File: config.mk
export PLATFORM = ihp-sg13g2
export DESIGN_NAME = line_follower_pwm_flat
export DESIGN_NICKNAME = d
export VERILOG_FILES = /design/src/rtl/line_follower_pwm_if.sv /design/src/rtl/line_follower_pwm.sv /design/src/flat_wrapper.sv
export SDC_FILE = /design/constraint.sdc
export NUM_CORES = 1
export LEC_CHECK = 0
export ABC_AREA = 1
export ABC_CLOCK_PERIOD_IN_PS = 1700
export BUFFER_PORTS_ARGS = -buffer_cell sg13g2_buf_4
export CAP_MARGIN = 20
export CORE_ASPECT_RATIO = 1.25
export CORE_MARGIN = 22
export CORE_UTILIZATION = 55
export CTS_BUF_LIST = sg13g2_buf_8
export CTS_CLUSTER_SIZE = 8
export DETAILED_ROUTE_END_ITERATION = 6
export GPL_TIMING_DRIVEN = 0
export PLACE_DENSITY = 0.82
export SLEW_MARGIN = 20
export SYNTH_ARGS = -nofsm -noshare
export SYNTH_HDL_FRONTEND = slang
export SYNTH_SLANG_ARGS = --single-unit
File: constraint.sdc
create_clock -name clk -period 1.7 [get_ports clk]
set_input_delay 0.17 -clock clk [delete_from_list [all_inputs] [get_ports clk]]
set_output_delay 0.17 -clock clk [all_outputs]
set_load 0.02 [all_outputs]
File: src/rtl/line_follower_pwm_if.sv
// Host-side control and motor-drive bundle for the line follower controller.
// The host drives enable and the raw sensors; the controller drives the rest.
interface line_follower_pwm_if #(
    parameter int N_SENSORS = 4
);
    logic                 enable;
    logic [N_SENSORS-1:0] sensors;
    logic                 motorLeft;
    logic                 motorRight;
    logic [2:0]           state;
    logic                 lineLost;

    modport master (
        output enable,
        output sensors,
        input  motorLeft,
        input  motorRight,
        input  state,
        input  lineLost
    );

    modport slave (
        input  enable,
        input  sensors,
        output motorLeft,
        output motorRight,
        output state,
        output lineLost
    );
endinterface

File: src/rtl/line_follower_pwm.sv
// Line follower controller: debounces the sensor bar, steers a tracking FSM and
// drives two PWM motor outputs whose duty only changes on PWM period boundaries.
module line_follower_pwm #(
    parameter int                   N_SENSORS    = 4,
    parameter int                   PWM_WIDTH    = 8,
    parameter int                   DEBOUNCE     = 4,
    parameter int                   LOST_TIMEOUT = 1000,
    parameter logic [PWM_WIDTH-1:0] FAST_DUTY    = PWM_WIDTH'(200),
    parameter logic [PWM_WIDTH-1:0] SLOW_DUTY    = PWM_WIDTH'(80)
) (
    input logic                clk,
    input logic                reset,
    line_follower_pwm_if.slave bus
);

    localparam int HALF = N_SENSORS / 2;
    localparam int CW   = $clog2(HALF + 1);

    typedef enum logic [2:0] {
        IDLE       = 3'd0,
        FORWARD    = 3'd1,
        TURN_LEFT  = 3'd2,
        TURN_RIGHT = 3'd3,
        SEARCH     = 3'd4,
        STOP       = 3'd5
    } stateT;

    stateT                stateQ;
    stateT                stateD;
    logic [N_SENSORS-1:0] sensReg;
    logic [N_SENSORS-1:0] dbn;
    logic [7:0]           stableCnt;
    logic [15:0]          lostCnt;
    logic                 lastDir;
    logic [CW-1:0]        cntL;
    logic [CW-1:0]        cntR;
    logic [PWM_WIDTH-1:0] pwmCnt;
    logic [PWM_WIDTH-1:0] dutyL;
    logic [PWM_WIDTH-1:0] dutyR;
    logic [PWM_WIDTH-1:0] targetL;
    logic [PWM_WIDTH-1:0] targetR;
    logic                 lostFlag;
    logic                 haltNext;
    logic                 motorL;
    logic                 motorR;

    // The raw bar is registered once; dbn only follows it after it has held still.
    always_ff @(posedge clk) begin
        if (reset) begin
            sensReg   <= '0;
            dbn       <= '0;
            stableCnt <= '0;
        end else begin
            sensReg <= bus.sensors;
            if (bus.sensors != sensReg) begin
                stableCnt <= '0;
            end else if (stableCnt == 8'(DEBOUNCE - 1)) begin
                dbn <= sensReg;
            end else begin
                stableCnt <= stableCnt + 8'd1;
            end
        end
    end

    always_comb begin
        cntL = '0;
        cntR = '0;
        for (int i = 0; i < HALF; i++) begin
            cntR = cntR + CW'(dbn[i]);
            cntL = cntL + CW'(dbn[i + HALF]);
        end
    end

    always_ff @(posedge clk) begin
        if (reset) begin
            stateQ <= IDLE;
        end else begin
            stateQ <= stateD;
        end
    end

    // enable low wins over everything; STOP is only escaped through IDLE.
    always_comb begin
        stateD = stateQ;
        if (!bus.enable) begin
            stateD = IDLE;
        end else begin
            case (stateQ)
                IDLE, FORWARD, TURN_LEFT, TURN_RIGHT, SEARCH: begin
                    if (dbn != '0) begin
                        if (cntL > cntR) begin
                            stateD = TURN_LEFT;
                        end else if (cntR > cntL) begin
                            stateD = TURN_RIGHT;
                        end else begin
                            stateD = FORWARD;
                        end
                    end else if (stateQ == IDLE) begin
                        stateD = IDLE;
                    end else if (stateQ == SEARCH && lostCnt == 16'(LOST_TIMEOUT - 1)) begin
                        stateD = STOP;
                    end else begin
                        stateD = SEARCH;
                    end
                end
                STOP:    stateD = STOP;
                default: stateD = IDLE;
            endcase
        end
    end

    always_comb begin
        targetL  = '0;
        targetR  = '0;
        lostFlag = 1'b0;
        case (stateQ)
            FORWARD: begin
                targetL = FAST_DUTY;
                targetR = FAST_DUTY;
            end
            TURN_LEFT: begin
                targetL = SLOW_DUTY;
                targetR = FAST_DUTY;
            end
            TURN_RIGHT: begin
                targetL = FAST_DUTY;
                targetR = SLOW_DUTY;
            end
            SEARCH: begin
                lostFlag = 1'b1;
                if (lastDir) begin
                    targetL = SLOW_DUTY;
                end else begin
                    targetR = SLOW_DUTY;
                end
            end
            STOP:    lostFlag = 1'b1;
            default: ;
        endcase
    end

    // lostCnt sits at zero outside SEARCH, so every entry starts counting from zero.
    always_ff @(posedge clk) begin
        if (reset) begin
            lostCnt <= '0;
            lastDir <= 1'b0;
        end else begin
            if (stateQ != SEARCH) begin
                lostCnt <= '0;
            end else begin
                lostCnt <= lostCnt + 16'd1;
            end
            if (stateD == TURN_LEFT && stateQ != TURN_LEFT) begin
                lastDir <= 1'b0;
            end else if (stateD == TURN_RIGHT && stateQ != TURN_RIGHT) begin
                lastDir <= 1'b1;
            end
        end
    end

    assign haltNext = (stateD == IDLE) || (stateD == STOP);

    // Duty is latched on the counter wrap so a period never mixes two duties;
    // halting states bypass that and silence the motors at once.
    always_ff @(posedge clk) begin
        if (reset) begin
            pwmCnt <= '0;
            dutyL  <= '0;
            dutyR  <= '0;
            motorL <= 1'b0;
            motorR <= 1'b0;
        end else begin
            pwmCnt <= pwmCnt + PWM_WIDTH'(1);
            if (haltNext) begin
                dutyL <= '0;
                dutyR <= '0;
            end else if (pwmCnt == '1) begin
                dutyL <= targetL;
                dutyR <= targetR;
            end
            motorL <= !haltNext && (pwmCnt < dutyL);
            motorR <= !haltNext && (pwmCnt < dutyR);
        end
    end

    assign bus.state      = stateQ;
    assign bus.lineLost   = lostFlag;
    assign bus.motorLeft  = motorL;
    assign bus.motorRight = motorR;

endmodule

File: src/flat_wrapper.sv
// flat-port wrapper written by rule: the top's interface ports become plain ports
module line_follower_pwm_flat 
#(
    parameter int                   N_SENSORS    = 4,
    parameter int                   PWM_WIDTH    = 8,
    parameter int                   DEBOUNCE     = 4,
    parameter int                   LOST_TIMEOUT = 1000,
    parameter logic [PWM_WIDTH-1:0] FAST_DUTY    = PWM_WIDTH'(200),
    parameter logic [PWM_WIDTH-1:0] SLOW_DUTY    = PWM_WIDTH'(80)
)
  (clk, reset, bus_enable, bus_sensors, bus_motorLeft, bus_motorRight, bus_state, bus_lineLost);
  line_follower_pwm_if #(.N_SENSORS(N_SENSORS)) bus_i ();
  input logic clk;
  input logic reset;
  input wire logic [$bits(bus_i.enable)-1:0] bus_enable;
  input wire logic [$bits(bus_i.sensors)-1:0] bus_sensors;
  output wire logic [$bits(bus_i.motorLeft)-1:0] bus_motorLeft;
  output wire logic [$bits(bus_i.motorRight)-1:0] bus_motorRight;
  output wire logic [$bits(bus_i.state)-1:0] bus_state;
  output wire logic [$bits(bus_i.lineLost)-1:0] bus_lineLost;
  assign bus_i.enable = bus_enable;
  assign bus_i.sensors = bus_sensors;
  assign bus_motorLeft = bus_i.motorLeft;
  assign bus_motorRight = bus_i.motorRight;
  assign bus_state = bus_i.state;
  assign bus_lineLost = bus_i.lineLost;
  line_follower_pwm #(.N_SENSORS(N_SENSORS), .PWM_WIDTH(PWM_WIDTH), .DEBOUNCE(DEBOUNCE), .LOST_TIMEOUT(LOST_TIMEOUT), .FAST_DUTY(FAST_DUTY), .SLOW_DUTY(SLOW_DUTY)) u_core (.clk(clk), .reset(reset), .bus(bus_i));
endmodule
# --- Word-level counts from Yosys, hierarchy flattened ---
# Index checks and enable logic that the tools add are counted.
totals:
  elab_cells: 67
  register_bits: 62
  inputBits: 7
  out_inout_bits: 6
classes:
  bitwise_logic: 1
  mux: 12
  eq_ne: 15
  n_reduce_logical: 19
  n_addsub: 5
  n_lt_le_gt_ge: 4
op_table:
  columns: ["cell", "n"]
  rows:
  - ["$pmux 8 s3", 2]
  - ["$add 16x1->16 const B", 1]
  - ["$add 8x1->8 const B", 2]
  - ["$eq 16x10->1 const B", 1]
  - ["$lt 8x8->1", 2]
  - ["$mux 7", 2]
  - ["$reduce_or 2->1", 7]
  - ["$eq 3x2->1 const B", 4]
  - ["$mux 3", 4]
  - ["$eq 3x3->1 const B", 3]
  - ["$eq 8x2->1 const B", 1]
  - ["$eq 8x8->1 const B", 1]
  - ["$logic_not 3->1", 2]
  - ["$ne 3x2->1 const B", 2]
  - ["$pmux 3 s2", 1]
  - ["$logic_and 1x1->1", 5]
  - ["$reduce_or 5->1", 1]
  - ["$add 1x1->2", 2]
  - ["$gt 2x2->1", 2]
  - ["$ne 4x4->1", 1]
  - ["$reduce_bool 4->1", 1]
  - ["$eq 3x1->1 const B", 1]
  - ["$ne 3x3->1 const B", 1]
  - ["$mux 1", 2]
  - ["other kinds (5)", 5]

# --- Logic depth before layout (Yosys ltp) ---
# Gate-level depths: netlist of the first run.
depth:
  depth_word: 11
  mapped_depth: 12
  ltp_nobuf: 12

# --- Worst setup path after synthesis of the first run ---
# No wires, ideal clock.
synth_timing:
  kind: "register to register"
  from: "register u_core.lostCnt[0]"
  to: "register u_core.lostCnt[15]"
  stages_incl_launch_ff: 10
  path_slack_ns: 0.502
  t_required_ns: 1.581
  setup_time_ns: 0.119
  arrival_time_ns: 1.079
  period_less_slack_ns: 1.198
  path_buffers: 0
  cell_sequence: "dfrbpq_1 nand2_2 nor3_2 nand3_1 nor3_2 nand3_1 nor3_2 nand2_2 nand2b_2 nor2b_2"
synth_between:
  elab_chain_cells: 1
synth_rtl:
  columns: ["item", "line_no", "text"]
  rows:
  - ["from (decl)", "line_follower_pwm.sv:33", "logic [15:0] lostCnt;"]
  - ["from (signal assigned)", "line_follower_pwm.sv:151", "lostCnt <= lostCnt + 16'd1;"]
  - ["$add 16x1->16", "line_follower_pwm.sv:151", null]
# No other way between the ends.
# A chain may end at the register's enable or synchronous reset.

# --- Final worst setup path of the first run ---
# Same ends and word-level chain as after synthesis.

==> run metrics, run 1 <==
DP Wirelength 4720 µm; CTS sink cnt 52; FILL cells 434; Place WS 0.343 ns; GR Layer Usage Metal2 0.127; H-tree Lvls 3; post-synthesis cell type count 26; Setup Skew 0.00325 ns; Vias/cell 5.11; PnR worst setup slack 0.350 ns; kind of end point of the critical path flop; part of the cycle the worst path needs 0.794; setup_tns 0 ns; first-pass GRT wire length 10800 µm; Metal3 GRT Util 0.0792; Syn Area/Cell 15.3 µm²; WP data required 1.75 ns; DIE AREA 18400 µm²; Vias 1926; Clock Root Buffer buf_8; commonest cells after routing, fill and taps aside 52 x dfrbpq_1, 52 x tiehi, 50 x nor2_1; DRC viols 0; Die Span Y 146 µm; Ports 13; DR iter-0 viols 98; CP Class reg -> reg; WL final 6150 µm; Num CTS Buffers 9; busiest grt layer Metal2; Max clock buf depth 2; Total GRT Usage 0.0506; Post-DRT Antenna Nets 0; Final min period 1.35 ns; Clock transition at path regs 0.03 ns; RSZ-0062 raised after global routing no; Leak 0.180 µW; Metal4 Use GR 0.00203; Fmax achieved 740 MHz; Seq/Total Area, Yosys 0.553; Overflow after GRT 0; Worst Path Max Fanout 4; number of I/O port buffers 11; final hold viol count 0; final core utilization 0.671; Synth Warn # 1; max-fanout violation count 0; Cells after Synth 300; Hold Crit Class in -> reg; dpl cells 364; DIE WIDTH 126 µm; status complete, no violations; largest net degree at the start of global routing 9; synthesized cell area 4600 µm²; fin nets 382; Synth area leader dfrbpq_1; CP Launch Type flop; Finished Layout Cells 377; WL Metal4 155 µm; clock latency on the worst-skew pair 0.17 ns; Metal3 WL post-DR 2640 µm; worst relative slew slack 0.912; drt pass-1 iters 4; final setup fails 0; Metal2 Wirelength 3350 µm; layout overhead on the synthesized area 16.9%; maximum vdd drop 4.69 mV; CORE AREA 8020 µm²; Max Cap Viol 0; CTS tree built; Final GP Congestion 0.485; drt wl/cell 16.3 µm; initial core utilization 0.574; top cells by area, synth dfrbpq_1 55%, nor2_1 7.9%, nand2_1 5.8%, a21oi_1 5.1%, nor3_1 4.9%; Hold-fix buffers, CTS 0; Power Dens Cells 447 nW/µm²; Setup Buffers After CTS 0; initial antenna violation count 0; synthesized flop and latch total 52; top-area cell type share of the netlist area 0.553; num rows 26; tap cells 0; Worst-Margin Slew 0.221 ns; Post-CTS Resized 0; Worst Path Arrival 1.40 ns; vias in the first global route 2032; # diodes 0; share of post-route cells with drive strength above 1 0.0849; Max Slew Vio Count 0
-- where the power goes --
part	switching (µW)	internal, µW
clock	295	397
combinational	27.1	15.8
sequential	3.93	1670
-- flip-flops by register name, summed over array words and instances (netlist names), 3 cells and up --
| name | count |
|---|---|
| u_core.dutyR | 3 |
| u_core.dutyL | 3 |
| u_core.lostCnt | 16 |
| u_core.dbn | 4 |
| u_core.pwmCnt | 8 |
| u_core.sensReg | 4 |
| u_core.bus.state | 3 |
| u_core.stableCnt | 8 |
-- per-stage QoR --
| stage | total power (µW) | area, µm² | hold WS, ns |
|---|---|---|---|
| 4_1_cts | 2420 | 5380 | 0.146 |
| 6_report | 2400 | 5380 | 0.150 |
| 3_3_place_gp | 1730 | 5130 | 0.258 |
| 5_1_grt | 2470 | 5380 | 0.140 |
| 2_1_floorplan | 1710 | 4970 | 0.246 |
| 3_5_place_dp | 1730 | 5150 | 0.268 |
-- worst max-delay path, stage by stage (launching register included) --
cell,delay [ns]
dfrbpq_1,0.20
nand2_2,0.08
nor3_2,0.11
nand3_1,0.16
nor3_2,0.15
nand3_1,0.16
nor3_2,0.17
nand2_2,0.08
nand2b_2,0.03
nor2b_2,0.09
-- cell usage after synthesis --
cell      number
a22oi_1        1
nor2_1        50
a21oi_1       26
nor2_2         1
nor4_1         3
dfrbpq_1      52
nand3_1        9
inv_2          1
inv_1         37
nand4_1        2
o21ai_1       16
nor2b_1       10
and2_1         1
buf_1          4
nand2_2        2
and3_1         2
nand2b_1       4
nor3_1        25
nand2_1       37
a221oi_1       1
xnor2_1        3
nor3_2         3
nand2b_2       1
nor2b_2        4
tiehi          1
xor2_1         4
-- per-layer routing --
metal	up-vias	part of all wire
Metal4	0	0.025
Metal5	-	0
Metal2	782	0.54
Metal3	30	0.43
Metal1	1114	-
-- final cells by class --
class | instances | area [µm²] | share of cell area
Inverter | 38 | 209 | 0.0388
Tie cell | 52 | 377 | 0.0701
Multi-Input combinational cell | 205 | 1810 | 0.336
Clock inverter | 4 | 21.8 | 0.00405
Timing Repair Buffer | 13 | 174 | 0.0324
Buffer | 4 | 29.0 | 0.00539
Sequential cell | 52 | 2550 | 0.473
Clock buffer | 9 | 212 | 0.0394
-- logic make-up (layout without fill, tap and decap cells) --
group | Yosys count | in the layout | share of synthesized area
buffers and inverters | 42 | 68 | 0.0516
other | 1 | 52 | 0.00158
DFF | 52 | 52 | 0.553
xor gates and xnor gates | 7 | 7 | 0.0221
AOI/OAI and AO/OA | 44 | 44 | 0.0883
and+or+nand+nor | 154 | 154 | 0.283
-- path summary, 6_finish.rpt --
kind | startpoint | end | slack (ns) | depth (start not counted)
setup / recovery | u_core.lostCnt[0]$_SDFF_PP0_ | u_core.lostCnt[15]$_SDFF_PP0_ | 0.35 | 9
setup reg to reg | u_core.lostCnt[0]$_SDFF_PP0_ | u_core.lostCnt[15]$_SDFF_PP0_ | 0.35 | 9
hold / removal | bus_sensors[3] | u_core.sensReg[3]$_SDFF_PP0_ | 0.15 | 2
hold reg to reg | u_core.pwmCnt[0]$_SDFF_PP0_ | u_core.pwmCnt[0]$_SDFF_PP0_ | 0.27 | 1
(Power assumes the default switching activity.)
==> run 2, diff against run 1 <==
--- a/config.mk
+++ b/config.mk
@@ -5,8 +5,8 @@
 export SDC_FILE = /design/constraint.sdc
 export NUM_CORES = 1
 export LEC_CHECK = 0
-export ABC_AREA = 1
-export ABC_CLOCK_PERIOD_IN_PS = 1700
+export ABC_AREA = 0
+export ABC_CLOCK_PERIOD_IN_PS = 1200
 export BUFFER_PORTS_ARGS = -buffer_cell sg13g2_buf_4
 export CAP_MARGIN = 20
 export CORE_ASPECT_RATIO = 1.25
@@ -16,7 +16,7 @@
 export CTS_CLUSTER_SIZE = 8
 export DETAILED_ROUTE_END_ITERATION = 6
 export GPL_TIMING_DRIVEN = 0
-export PLACE_DENSITY = 0.82
+export PLACE_DENSITY = 0.84
 export SLEW_MARGIN = 20
 export SYNTH_ARGS = -nofsm -noshare
 export SYNTH_HDL_FRONTEND = slang
==> constraint.sdc (replaced) <==
create_clock -name clk -period 1.2 [get_ports clk]
set_input_delay 0.12 -clock clk [delete_from_list [all_inputs] [get_ports clk]]
set_output_delay 0.12 -clock clk [all_outputs]
set_load 0.02 [all_outputs]
==> run 2 against run 1 <==
  * The run now ends with negative setup slack unresolved
  * Critical path depth decreased by 3
  * Sequential cell count stayed put
  * Highest routed layer unchanged
  * Global-route usage up 0.68 points
  * Combinational power up 61%
  * Non-clock buffer count is 39 higher
  * Critical path type unchanged
  * Worst setup slack worse by 0.37 ns
  * Synthesized cell count is 7.0% lower
  * Count of clock-buffer cells in the layout stayed put
==> run metrics, run 2 <==
CTS tree built; clock latency on the worst-skew pair 0.17 ns; Worst Path Arrival 1.24 ns; Biggest register u_core.lostCnt; layout overhead on the synthesized area 22.7%; Vias 2093; Post-DRT Antenna Nets 0; Overflow after GRT 0; Max clock buf depth 2; Fmax achieved 822 MHz; status complete, but fails checks; sequential share of power 0.694; drt pass-1 iters 4; commonest non-fill, non-tap cell in the layout tiehi; final hold viol count 0; DIE AREA 19100 µm²; failing checks negative setup slack; biggest regs u_core.lostCnt x16, u_core.pwmCnt x8, u_core.stableCnt x8; initial antenna violation count 0; sw power 469 µW; Hold Crit Class in -> reg; RSZ-0062 raised after global routing yes; synthesized cell area 4860 µm²; initial core utilization 0.567; Ports 13; top-area cell type share of the netlist area 0.524; Final GP Congestion 0.469; Tot Pwr 3420 µW; Place WS -0.245 ns; fin nets 394; maximum vdd drop 5.41 mV; max FFs per register 16; FILL cells 392; Clock Root Buffer buf_8; CP Launch Type flop; drt wl/cell 19.6 µm; Gate power share 0.020; Synth area leader dfrbpq_1; Syn Area/Cell 17.4 µm²; Setup Skew 0.00343 ns; WL final 7620 µm; Worst-Margin Slew 0.203 ns; DIE WIDTH 128 µm; DP Wirelength 5210 µm; Final min period 1.22 ns; top cells by area, synth dfrbpq_1 52%, nor2_1 6.0%, xnor2_1 5.7%, xor2_1 4.8%, a21oi_1 2.6%; Seq/Total Area, Yosys 0.524; tap cells 0; post-synthesis cell type count 33; Switching Share 0.137; most common cell in the synthesized netlist dfrbpq_1; PnR worst setup slack -0.0167 ns; part of the cycle the worst path needs 1.01; WP data required 1.22 ns; Metal3 WL post-DR 2560 µm; dpl cells 349; # diodes 0; Metal2 Wirelength 4720 µm; num rows 27; Clock transition at path regs 0.03 ns; final core utilization 0.696; Post-synth top cells 52 x dfrbpq_1, 40 x nor2_1, 19 x xnor2_1, 16 x nand2_1, 16 x xor2_1; share of post-route cells with drive strength above 1 0.147; DR iter-0 viols 149; Die Span Y 149 µm; synthesized flop and latch total 52; clock network power share 0.286; CTS sink cnt 52; number of I/O port buffers 12; kind of end point of the critical path flop; first-pass GRT wire length 12000 µm; Synth Warn # 1; Vias/cell 5.38; Total GRT Usage 0.0574; largest net degree at the start of global routing 9; commonest cells after routing, fill and taps aside 52 x tiehi, 40 x nor2_1, 37 x dfrbpq_1; Max Cap Viol 0; H-tree Lvls 3; vias in the first global route 1964; Num CTS Buffers 9; Power Dens Cells 573 nW/µm²; Internal Power 2950 µW; max-fanout violation count 0; CP Class reg -> reg; CORE AREA 8570 µm²; final setup fails 1; WL Metal4 336 µm; Finished Layout Cells 389; DRC viols 0; Leak 0.197 µW; Synth Flop Type dfrbpq_1; worst relative slew slack 0.919; Max Slew Vio Count 0; Worst Path Max Fanout 8; Cells after Synth 279
## run 2: timing repair
item	in CTS	in global routing
hold endpoints to repair	0	0
pin swaps	12	17
endpoints found under the setup margin	21	19
gates resized for setup	10	18
setup buffers	17	14
hold buffers	0	0
## run 2: routing by layer
| layer | part of all wire | GRT usage |
|---|---|---|
| Metal4 | 0.044 | 0 |
| Metal5 | 0 | 0 |
| Metal2 | 0.62 | 0.177 |
| Metal3 | 0.34 | 0.0669 |
## run 2: final cells by class
| type | instances | area (µm²) | share of cell area |
|---|---|---|---|
| Sequential cell | 52 | 2570 | 0.431 |
| Multi-Input combinational cell | 203 | 2180 | 0.365 |
| Timing Repair Buffer | 49 | 474 | 0.0793 |
| Tie cell | 52 | 377 | 0.0632 |
| Clock buffer | 9 | 212 | 0.0356 |
| Inverter | 13 | 70.8 | 0.0119 |
| Buffer | 7 | 61.7 | 0.0103 |
| Clock inverter | 4 | 21.8 | 0.00365 |
## run 2: path summary, 6_finish.rpt
path                                     start                                to  slack [ns]  depth (start not counted)
hold / removal                           reset       u_core.pwmCnt[1]$_SDFF_PP0_        0.09                          2
setup / recovery    u_core.dbn[3]$_SDFFE_PP0P_  u_core.bus.motorRight$_SDFF_PP0_       -0.02                          6
hold reg to reg   u_core.lostCnt[0]$_SDFF_PP0_      u_core.lostCnt[0]$_SDFF_PP0_        0.28                          1
setup reg to reg    u_core.dbn[3]$_SDFFE_PP0P_  u_core.bus.motorRight$_SDFF_PP0_       -0.02                          6
## run 2: cells by family after synthesis
logic type / synth area share
AND/OR/NAND/NOR: 0.239
flip-flops: 0.524
AO/OA/AOI/OAI: 0.0817
XOR/XNOR: 0.104
buffers and inverters: 0.0351
multiplexers: 0.0149
other: 0.00149
## run 2: metrics by stage
| stage | instance area [µm²] | hold slack, ns | TNS, ns |
|---|---|---|---|
| after floorplan | 5240 | 0.176 | 0 |
| after global routing | 5970 | 0.0795 | -0.380 |
| final | 5970 | 0.0907 | -0.0167 |
| after CTS | 5860 | 0.0834 | -0.0627 |
| after detailed placement | 5460 | 0.271 | -3.21 |
| after global placement | 5410 | 0.268 | -0.138 |
## run 2: power groups by stage
stage / logic, µW / clock network (µW) / registers (µW)
floorplan: 43.8 / 0 / 2390
global placement: 62.7 / 0 / 2390
global route: 78.7 / 1060 / 2370
CTS: 66.1 / 1010 / 2370
finish: 69.2 / 979 / 2370
detailed placement: 65.0 / 0 / 2390
## run 2: worst max-delay path, stage by stage (launching register included)
cell      delay [ns]
dfrbpq_2        0.19
buf_2           0.10
and2_1          0.08
a221oi_1        0.21
a22oi_1         0.10
or2_2           0.20
a221oi_1        0.18
